===== src/rtl/pkt_dispatch_queue.sv =====
// pkt_dispatch_queue: classify completed slots by dest_id into per-port queues and release them in order.
module pkt_dispatch_queue #(
  parameter int NUM_PORTS = 3,
  parameter int PTR_SZ    = 2,
  parameter int PTR_IN_SZ = 4,
  parameter int UWIDTH    = 8,
  parameter int DEST_LSB  = 4,
  parameter int SEL_SZ    = 2
) (
  input  logic                        clk,
  input  logic                        rst,
  input  logic [PTR_SZ:0]             rq2_wptr,
  output logic                        uread_en,
  output logic [PTR_SZ-1:0]           uaddr,
  output logic [PTR_IN_SZ-1:0]        uaddr_in,
  input  logic [UWIDTH-1:0]           udata,
  output logic [NUM_PORTS-1:0]        read_port_en,
  output logic [NUM_PORTS*PTR_SZ-1:0] raddr_port,
  input  logic [NUM_PORTS-1:0]        read_port_done,
  output logic [PTR_SZ:0]             rptr,
  output logic [PTR_SZ:0]             rptr_gray,
  output logic [7:0]                  drop_cnt
);
  localparam int SLOTS = 1 << PTR_SZ;
  typedef enum logic [1:0] {IDLE, FETCH, CLASSIFY} state_t;
  state_t state, state_nxt;
  logic [PTR_SZ:0] vrptr, rptr_nxt;
  logic [SLOTS-1:0] done, done_nxt;
  logic [PTR_SZ-1:0] q_mem [NUM_PORTS][SLOTS];
  logic [PTR_SZ:0] q_ridx [NUM_PORTS];
  logic [PTR_SZ:0] q_widx [NUM_PORTS];
  logic [PTR_SZ-1:0] head [NUM_PORTS];
  logic [NUM_PORTS-1:0] push, pop;
  logic [SEL_SZ-1:0] sel;
  logic classify, route_ok, drop, release_en;
  logic unused_ok;
  assign sel        = udata[DEST_LSB +: SEL_SZ];
  assign unused_ok  = ^udata;
  assign classify   = state == CLASSIFY;
  assign route_ok   = int'(sel) < NUM_PORTS;
  assign drop       = classify && !route_ok;
  assign release_en = (rptr != vrptr) && done[rptr[PTR_SZ-1:0]];
  assign rptr_nxt   = rptr + (PTR_SZ+1)'(release_en);
  assign uread_en   = state == FETCH;
  always_comb begin
    state_nxt = state == IDLE  ? (vrptr != rq2_wptr ? FETCH : IDLE) :
                state == FETCH ? CLASSIFY : IDLE;
  end
  for (genvar p = 0; p < NUM_PORTS; p++) begin : g_port
    assign head[p]         = q_mem[p][q_ridx[p][PTR_SZ-1:0]];
    assign read_port_en[p] = q_ridx[p] != q_widx[p];
    assign raddr_port[p*PTR_SZ +: PTR_SZ] = read_port_en[p] ? head[p] : '0;
    assign push[p] = classify && route_ok && (int'(sel) == p);
    assign pop[p]  = read_port_done[p] && read_port_en[p];
  end
  // A bit being set is never the one being released, so set/clear order cannot collide.
  always_comb begin
    done_nxt = done;
    if (release_en) done_nxt[rptr[PTR_SZ-1:0]] = 1'b0;
    if (drop) done_nxt[vrptr[PTR_SZ-1:0]] = 1'b1;
    for (int p = 0; p < NUM_PORTS; p++)
      if (pop[p]) done_nxt[head[p]] = 1'b1;
  end
  always_ff @(posedge clk) begin
    if (rst) begin
      state     <= IDLE;
      vrptr     <= '0;
      done      <= '0;
      rptr      <= '0;
      rptr_gray <= '0;
      drop_cnt  <= '0;
      uaddr     <= '0;
      uaddr_in  <= '0;
      for (int p = 0; p < NUM_PORTS; p++) begin
        q_ridx[p] <= '0;
        q_widx[p] <= '0;
      end
    end else begin
      state     <= state_nxt;
      done      <= done_nxt;
      rptr      <= rptr_nxt;
      rptr_gray <= rptr_nxt ^ (rptr_nxt >> 1);
      if (state == IDLE && state_nxt == FETCH) begin
        uaddr    <= vrptr[PTR_SZ-1:0];
        uaddr_in <= PTR_IN_SZ'(1);
      end
      if (classify) vrptr <= vrptr + (PTR_SZ+1)'(1);
      if (drop && drop_cnt != 8'hff) drop_cnt <= drop_cnt + 8'd1;
      for (int p = 0; p < NUM_PORTS; p++) begin
        if (push[p]) begin
          q_mem[p][q_widx[p][PTR_SZ-1:0]] <= vrptr[PTR_SZ-1:0];
          q_widx[p] <= q_widx[p] + (PTR_SZ+1)'(1);
        end
        if (pop[p]) q_ridx[p] <= q_ridx[p] + (PTR_SZ+1)'(1);
      end
    end
  end
endmodule

===== config.mk =====
export PLATFORM = asap7
export DESIGN_NAME = pkt_dispatch_queue
export DESIGN_NICKNAME = d
export VERILOG_FILES = /design/src/rtl/pkt_dispatch_queue.sv
export SDC_FILE = /design/constraint.sdc
export NUM_CORES = 1
export LEC_CHECK = 0
export BUFFER_PORTS_ARGS = -buffer_cell BUFx3_ASAP7_75t_R
export CORE_AREA = 0.5 0.5 10.2 10.4
export CORNER = BC
export DETAILED_ROUTE_END_ITERATION = 8
export DIE_AREA = 0 0 10.7 10.9
export PLACE_DENSITY = 0.8
export SETUP_SLACK_MARGIN = 15.0
export SKIP_LAST_GASP = 1
export SYNTH_ARGS = -nofsm -noshare
export SYNTH_HDL_FRONTEND = slang
export SYNTH_SLANG_ARGS = --single-unit

===== constraint.sdc =====
# times in ps, capacitances in fF
create_clock -name clk -period 230 [get_ports clk]
set_clock_uncertainty 5 [all_clocks]
set_input_delay 23 -clock clk [delete_from_list [all_inputs] [get_ports clk]]
set_output_delay 23 -clock clk [all_outputs]
set_load 2 [all_outputs]

==> Yosys cells after proc, flatten, opt, wreduce, memory -nomap -nowiden <==
Memory sizes are Yosys's and may differ from the RTL's.
Cells that the tools add are included.
{ "word_totals": {"ff_bits": 26, "mem_bits_rw": 42, "in_bits": 16, "wordCells": 167, "memories": 3} }
{ "memory_table": {"columns": ["memory", "words", "width", "rd", "rd_ports_with_merged_regs", "write_ports", "line_no", "text"], "rows": [
  ["q_mem", 3, 8, 3, 0, 1, "29", "logic [PTR_SZ-1:0] q_mem [NUM_PORTS][SLOTS];"],
  ["q_ridx", 3, 3, 3, 0, 3, "30", "logic [PTR_SZ:0] q_ridx [NUM_PORTS];"],
  ["q_widx", 3, 3, 3, 0, 3, "31", "logic [PTR_SZ:0] q_widx [NUM_PORTS];"]
]} }
{ "classes": {"addsub": 9, "magnitude_cmp": 20, "eq_ne": 11, "n_mux": 73, "bitwise_logic": 19, "reduce_logical": 24} }
{ "op_table": {"columns": ["operator", "count"], "rows": [
  ["$mux 8", 7],
  ["$mux 2", 16],
  ["$mux 1", 27],
  ["$add 3x1->3 const B", 7],
  ["$mux 4", 5],
  ["$logic_and 1x1->1", 19],
  ["$ge 3x3->1 const B", 6],
  ["$mux 3", 6],
  ["$not 2->3", 6],
  ["$or 4x4->4", 4],
  ["$reduce_or 8->1", 2],
  ["$lt 2x3->1 const B", 5],
  ["$ne 3x3->1", 5],
  ["$bmux 2 s2", 3],
  ["$demux 2 s2", 3],
  ["$demux 1 s2", 5],
  ["$ge 2x1->1 const B", 5],
  ["$lt 3x1->1 const B", 3],
  ["$add 8x1->8 const B", 1],
  ["$ne 8x8->1 const B", 1],
  ["$eq 2x2->1 const B", 3],
  ["$or 1x1->1", 6],
  ["$and 4x4->4", 1],
  ["$eq 2x1->1 const B", 2],
  ["other kinds (7)", 8]
]} }

==> Depth between registers and ports, before layout <==
Gate-level depths: netlist (run 1).
{ "depth": {"depth_word": 15, "mapped_depth": 6} }

==> Worst setup path after synthesis (run 1) <==
No wires, ideal clock.
{ "synth_timing": {"path_type": "register to register", "start": "register state[0]", "end": "memory q_mem[0][4] (netlist bit)", "setup_time_ps": 15.1, "t_arrival_ps": 167.1, "path_slack_ps": 42.8, "path_stages_with_launch": 7, "path_buffers": 1, "period_less_slack_ps": 187.2, "cell_sequence": "DFFHQNx1 INVx1 OR5x1 BUFx6f OR3x2 NAND2x1 OA21x2"} }
{ "synth_between": {"elab_chain_len": 9, "elab_cells_between_ends": 21} }
{ "synth_lines": {"columns": ["item", "line_no", "text"], "rows": [
  ["start: declaration", "26", "state_t state, state_nxt;"],
  ["start signal: assignment", "79", "state <= state_nxt;"],
  ["$eq 2x2->1 (*)", "39", "assign classify = state == CLASSIFY;"],
  ["$logic_and 1x1->1 (*)", "53", "assign push[p] = classify && route_ok && (int'(sel) == p);"],
  ["$logic_and 1x1->1", "53", null],
  ["$mux 1", "90", "if (push[p]) begin"],
  ["$mux 1", "65", "if (rst) begin"],
  ["$mux 8 (implied by the code)", "91", "q_mem[p][q_widx[p][PTR_SZ-1:0]] <= vrptr[PTR_SZ-1:0];"],
  ["$reduce_or 8->1 (no source line)", null, null],
  ["$mux 2 (no source line) / $mux 8 (equally long branches) (2 in a row)", null, null],
  ["end: declaration", "29", null]
]} }
Mark *: on every way between the ends. The rest lies on a longest branch, timed or not.

==> flow_metrics.env, run 1 <==
export IMPL_ioPinCount=46
export IMPL_multi_input_area_um2=29.9
export IMPL_coreArea_um2=93.4
export IMPL_setup_tns_ps=0
export IMPL_max_slew_margin=0.799
export IMPL_placed_area_um2=57.9
export IMPL_syn_area_per_cell_um2=0.131
export IMPL_drtIter0Drc=53
export IMPL_die_area_um2=117
export IMPL_numClockSinks=67
export IMPL_p_int_uw=932
export IMPL_netlist_area_um2=53.7
export IMPL_ys_top_cells_by_area="DFFHQNx1 36%, NAND2x1 7.0%, OA21x2 6.1%"
export IMPL_swShare=0.258
export IMPL_max_stage_delay_ps=52
export IMPL_ir_worst_vdd_uv=9460
export IMPL_clock_latency_ps=48
export IMPL_cts_max_level=3
export IMPL_cp_required_ps=202
export IMPL_outcome="complete, no violations"
export IMPL_layout_commonest_cell="BUFx3"
export IMPL_critPathCaptureType="primary output"
export IMPL_fin_crit_sh=0.985
export IMPL_drv_cap=0
export IMPL_rsz0062_at_grt="yes"
export IMPL_finalWeightedCongestion=0.564
export IMPL_power_density_nw_per_um2=19400
export IMPL_grt_usage=0.106
export IMPL_cpMostUsedCell="BUFx3"
export IMPL_start_kind="flip-flop"
export IMPL_synth_area_leader_cell="DFFHQNx1"
export IMPL_die_x_um=10.7
export IMPL_wirelength_um=981
export IMPL_synthArstFlopShare=0
export IMPL_critPathSlowestCell="DFFHQNx2"
export IMPL_hp_start="read_port_done[1]"
export IMPL_drive_gt1_frac=0.465
export IMPL_fin_nets=503
export IMPL_start_util=0.575
export IMPL_grt_overflow=0
export IMPL_yosys_warnings=2
export IMPL_cp_cell_sequence="BUFx3 -> XOR2x2 -> OR3x2 -> AND2x2 -> BUFx3"
export IMPL_cts_tree="done"
export IMPL_clock_path_buffers=2
export IMPL_clk_pin_slew_ps=30
export IMPL_n_antenna_cell=0
export IMPL_dr_pass1_iters=2
export IMPL_hp_class="in -> reg"
export IMPL_p_clk_frac=0.383
export IMPL_port_buffers=36
export IMPL_reg2reg_from="q_ridx[0][1]$_SDFFCE_PN0P_"
export IMPL_min_period_ps=227
export IMPL_critical_path_class="reg -> out"
export IMPL_vias=3823
export IMPL_grt_pass1_vias=3499
export IMPL_final_cell_mix="69 x BUFx3, 63 x DFFHQNx1, 48 x INVx1"
export IMPL_cp_startpoint="q_ridx[0][7]$_SDFFCE_PN0P_"
export IMPL_fillers=422
export IMPL_area_growth_pct=20.7
export IMPL_p_sw_uw=324
export IMPL_seq_area_um2=19.6
export IMPL_avgViaCountPerCell=6.78
export IMPL_hpwlAfterDp_um=676
export IMPL_std_cell_rows=36
export IMPL_holdPathStages=4
export IMPL_pwr_share_comb=0.214
export IMPL_synth_top_flop_cell="DFFHQNx1"
export IMPL_antenna_left=0
export IMPL_arrival_ps=199
export IMPL_finalHoldViolCount=0
export IMPL_cts_root_buf="BUFx2"
export IMPL_synth_top_cell_area_share=0.364
export IMPL_worstMarginPinSlew_ps=64.3
export IMPL_synthCells=410
export IMPL_setup_viol=0
export IMPL_hold_slack_ps=4.47
export IMPL_grt_max_degree=24
export IMPL_ys_types=42
export IMPL_grt_pass1_wl_um=1580
export IMPL_ys_seq_area_frac=0.364
export IMPL_drv_slew=0
export IMPL_chipHeight_um=10.9
export IMPL_seqPwrFrac=0.403
export IMPL_stdcell_area_um2=64.8
export IMPL_wl_per_cell_um=1.74
export IMPL_leakagePower_nw=47.9
export IMPL_cts_buffers=9
export IMPL_drc_errors=0
export IMPL_r2r_cells=7
export IMPL_fmax_mhz=4410
export IMPL_path_max_fanout=3
export IMPL_ys_ff_latch=67
==> registers in the layout, indices dropped and copies added (netlist names), 2 cells and up <==
name / count
done: 4
q_ridx: 9
vrptr: 3
q_mem: 24
rptr: 3
q_widx: 9
drop_cnt: 8
state: 2
rptr_gray: 2
uaddr: 2
==> cells in the mapped netlist, types with 2 or more instances <==
master	number
OR2x2	13
AOI21x1	5
AOI211x1	3
AND3x1	18
BUFx6f	6
OR3x1	14
XNOR2x1	5
BUFx3	5
AO32x1	6
AND4x1	5
NAND3x1	2
INVx1	49
NOR2x1	18
XOR2x2	11
AO21x1	12
OA211x2	15
AO33x2	2
BUFx2	10
OR3x2	2
OA31x2	6
NAND2x1	43
OR5x1	4
OR4x1	3
XOR2x1	3
AND2x2	22
DFFHQNx1	67
OA21x2	32
OAI21x1	6
XNOR2x2	10
==> repair_timing <==
item,in CTS,in global routing
pin swaps,13,19
resized for setup,17,9
setup endpoints to repair,6,8
hold buffers,3,1
setup buffers,23,11
hold endpoints to repair,8,1
==> layer usage <==
| layer | track usage | wire [um] | up-vias |
|---|---|---|---|
| M7 | 0 | 0 | - |
| M6 | 0 | 0 | 0 |
| M5 | 0.0421 | 34 | 0 |
| M4 | 0.0227 | 75 | 45 |
| M3 | 0.213 | 504 | 173 |
| M2 | 0.239 | 367 | 2097 |
| M1 | - | - | 1508 |
==> final cells by class <==
class	instances	area share
Timing Repair Buffer	86	0.127
Clock inverter	3	0.00450
Multi-Input combinational cell	270	0.461
Sequential cell	67	0.302
Tie cell	3	0.00202
Clock buffer	13	0.0371
Tap cell	72	0.0324
Inverter	50	0.0342
==> worst max-delay path, delay by kind of cell (launching register included) <==
kind / cells / cell delay, ps
and+or+nand+nor: 2 / 47
xor gates and xnor gates: 1 / 20
buffers and inverters: 2 / 32
DFF: 1 / 52
==> kinds of logic (layout without fill, tap and decap cells) <==
family	count (synthesis)	after routing	synth area share
AO/OA/AOI/OAI	91	91	0.203
XOR/XNOR	29	29	0.0888
AND/OR/NAND/NOR	150	150	0.263
flip-flops	67	67	0.364
buffers and inverters	72	152	0.0812
other	1	3	0.000814
==> through the flow <==
step                utilization  instances  setup slack (ps)  total power [mW]
floorplan                     -        412              42.8             0.699
global placement          0.620        510              30.7             0.732
detailed placement        0.620        510              27.7             0.736
CTS                       0.679        552              5.09              1.24
global route              0.694        564             -2.69              1.29
finish                    0.694        564              3.38              1.26
==> power groups by stage <==
stage | Combinational [mW] | Sequential, mW | Clock, mW
detailed placement | 0.211 | 0.525 | 0
CTS | 0.250 | 0.507 | 0.481
finish | 0.269 | 0.507 | 0.481
global route | 0.279 | 0.509 | 0.497
floorplan | 0.177 | 0.522 | 0
global placement | 0.208 | 0.525 | 0
==> final timing paths <==
path / slack (ps) / end
worst max-delay path: 3 / raddr_port[4]
worst min-delay path: 4 / q_ridx[0][3]$_SDFFCE_PN0P_
worst max register to register: 21 / done[0]$_SDFF_PP0_
worst min register to register: 32 / uaddr_in[0]$_SDFFE_PP0P_
Note: power is estimated with default switching activity, not from simulation.
==> inputs of run 2 (changes only) <==
Settings changed: PLACE_DENSITY 0.8 to 0.88.
==> run 2 against run 1 <==
  * Maximum frequency up 2.2%
  * Flip-flop and latch count unchanged
  * Count of clock-buffer cells in the layout increased by 1
  * Hold slack better by 4.9 ps
  * Die area stayed put
  * Global-route usage down 0.39 points
  * Wire length is 5.9% lower
  * Critical endpoint is now raddr_port[3]
  * Largest power group unchanged
==> flow_metrics.env, run 2 (synthesis gave the netlist of run 1 again) <==
export IMPL_outcome="complete, no violations"
export IMPL_min_period_ps=222
export IMPL_cts_tree="done"
export IMPL_area_growth_pct=16.3
export IMPL_drc_errors=0
export IMPL_die_x_um=10.7
export IMPL_clock_path_buffers=2
export IMPL_path_depth=6
export IMPL_cts_max_level=3
export IMPL_reg2reg_slack_ps=19
export IMPL_cp_cell_sequence="BUFx6f -> NAND2x1 -> OA211x2 -> AO21x2 -> AND2x2 -> BUFx3"
export IMPL_wirelength_um=923
export IMPL_drv_cap=0
export IMPL_grt_overflow=0
export IMPL_clock_latency_ps=48
export IMPL_final_cell_mix="63 x DFFHQNx1, 63 x BUFx3, 48 x INVx1"
export IMPL_top_usage_layer="M2"
export IMPL_path_delay_family="compound AO/OA/AOI/OAI gates"
export IMPL_avgViaCountPerCell=6.71
export IMPL_grt_pass1_wl_um=1530
export IMPL_leakagePower_nw=44.9
export IMPL_drive_gt1_frac=0.450
export IMPL_fin_nets=491
export IMPL_m3_usage=0.203
export IMPL_p_total_mw=1.09
export IMPL_antenna_left=0
export IMPL_chipHeight_um=10.9
export IMPL_port_buffers=36
export IMPL_arrival_ps=194
export IMPL_cts_root_buf="BUFx2"
export IMPL_start_util=0.575
export IMPL_dpl_worst_slack_ps=27.1
export IMPL_rsz0062_at_grt="yes"
export IMPL_hp_class="in -> reg"
export IMPL_start_kind="flip-flop"
export IMPL_reg2reg_to="done[0]$_SDFF_PP0_"
export IMPL_grtUsagem4=0.0288
export IMPL_finalWeightedCongestion=0.571
export IMPL_clk_pin_slew_ps=24
export IMPL_critPathSlowestCell="DFFHQNx1"
export IMPL_vias=3704
export IMPL_max_slew_margin=0.803
export IMPL_holdPathStages=4
export IMPL_hp_start="read_port_done[1]"
export IMPL_grt_max_degree=24
export IMPL_hold_slack_ps=9.34
export IMPL_std_cell_rows=36
export IMPL_path_max_fanout=7
export IMPL_fmax_mhz=4510
export IMPL_crit_buf_inv=2
export IMPL_largest_reg_flops=24
export IMPL_wl_per_cell_um=1.67
export IMPL_reg2reg_from="q_ridx[0][1]$_SDFFCE_PN0P_"
export IMPL_drv_slew=0
export IMPL_max_stage_delay_ps=45
export IMPL_dr_pass1_iters=4
export IMPL_critPathCaptureType="primary output"
export IMPL_setup_ws_ps=8.24
export IMPL_power_density_nw_per_um2=17500
export IMPL_gr_usage_m2=0.229
export IMPL_fin_crit_sh=0.964
export IMPL_n_antenna_cell=0
export IMPL_grt_usage=0.102
export IMPL_cp_required_ps=202
export IMPL_grt_pass1_vias=3496
export IMPL_die_area_um2=117
export IMPL_cts_buffers=9
export IMPL_ioPinCount=46
export IMPL_drtIter0Drc=74
export IMPL_min_to="q_ridx[0][3]$_SDFFCE_PN0P_"
export IMPL_critical_path_class="reg -> out"
export IMPL_setup_viol=0
export IMPL_finalHoldViolCount=0
export IMPL_r2r_cells=7
export IMPL_ir_worst_vdd_uv=5510
export IMPL_setup_tns_ps=0
export IMPL_worstMarginPinSlew_ps=63.1
export IMPL_numClockSinks=67
export IMPL_coreArea_um2=93.4
export IMPL_hpwlAfterDp_um=668
-- run 2: cell types whose count changed in the layout (fill, tap and decap cells not counted), sizes merged --
cell  change
BUF      -11
INV       -1
-- run 2: layer usage --
| layer | up-vias | wire [um] |
|---|---|---|
| M1 | 1483 | - |
| M2 | 1978 | 323 |
| M3 | 205 | 471 |
| M4 | 38 | 94 |
| M5 | 0 | 33 |
| M6 | 0 | 0 |
| M7 | - | 0 |
-- run 2: how the worst max path moves through the flow --
stage | from | to | slack, ps
floorplan | state[0]$_SDFF_PP0_ | q_mem[0][4]$_DFFE_PP_ | 43
global placement | q_ridx[0][7]$_SDFFCE_PN0P_ | q_ridx[0][8]$_SDFFCE_PN0P_ | 29
detailed placement | state[0]$_SDFF_PP0_ | q_mem[0][3]$_DFFE_PP_ | 27
finish | q_ridx[0][4]$_SDFFCE_PN0P_ | raddr_port[3] | 8
global route | q_ridx[0][4]$_SDFFCE_PN0P_ | raddr_port[3] | 1
CTS | q_ridx[0][1]$_SDFFCE_PN0P_ | raddr_port[0] | 7
-- run 2: worst min-delay path, cell delays in order --
cell and delay (ps):
BUFx3 9, OA31x2 18, NAND2x1 9, AND3x1 13
-- run 2: area by class of cell --
type,instances,area (um^2)
Multi-Input combinational cell,270,29.8
Sequential cell,67,19.6
Tap cell,72,2.10
Fill cell,422,31.0
Timing Repair Buffer,74,6.82
Inverter,50,2.22
Tie cell,3,0.131
Clock buffer,14,1.66
Clock inverter,2,0.146
-- run 2: report_power, final --
part / switching, mW / leakage [nW] / internal, mW
sequential: 0.0262 / 10.6 / 0.481
clock: 0.162 / 1.45 / 0.179
combinational: 0.103 / 32.8 / 0.139
total: 0.292 / 44.9 / 0.799
-- run 2: what timing repair did --
item                                   in CTS  in global routing
pin swaps                                   9                 14
resized for setup                          13                  5
setup buffers                              16                  8
setup endpoints to repair                   7                  7
hold buffers                                3                  1
endpoints found under the hold margin       7                  1
-- run 2: metrics by stage --
step / cells / cell area (um^2) / utilization
after CTS: 543 / 61.5 / 0.658
final: 552 / 62.5 / 0.669
after global placement: 508 / 57.8 / 0.618
after detailed placement: 508 / 57.8 / 0.618
after global routing: 552 / 62.5 / 0.669
after floorplan: 412 / 53.8 / -
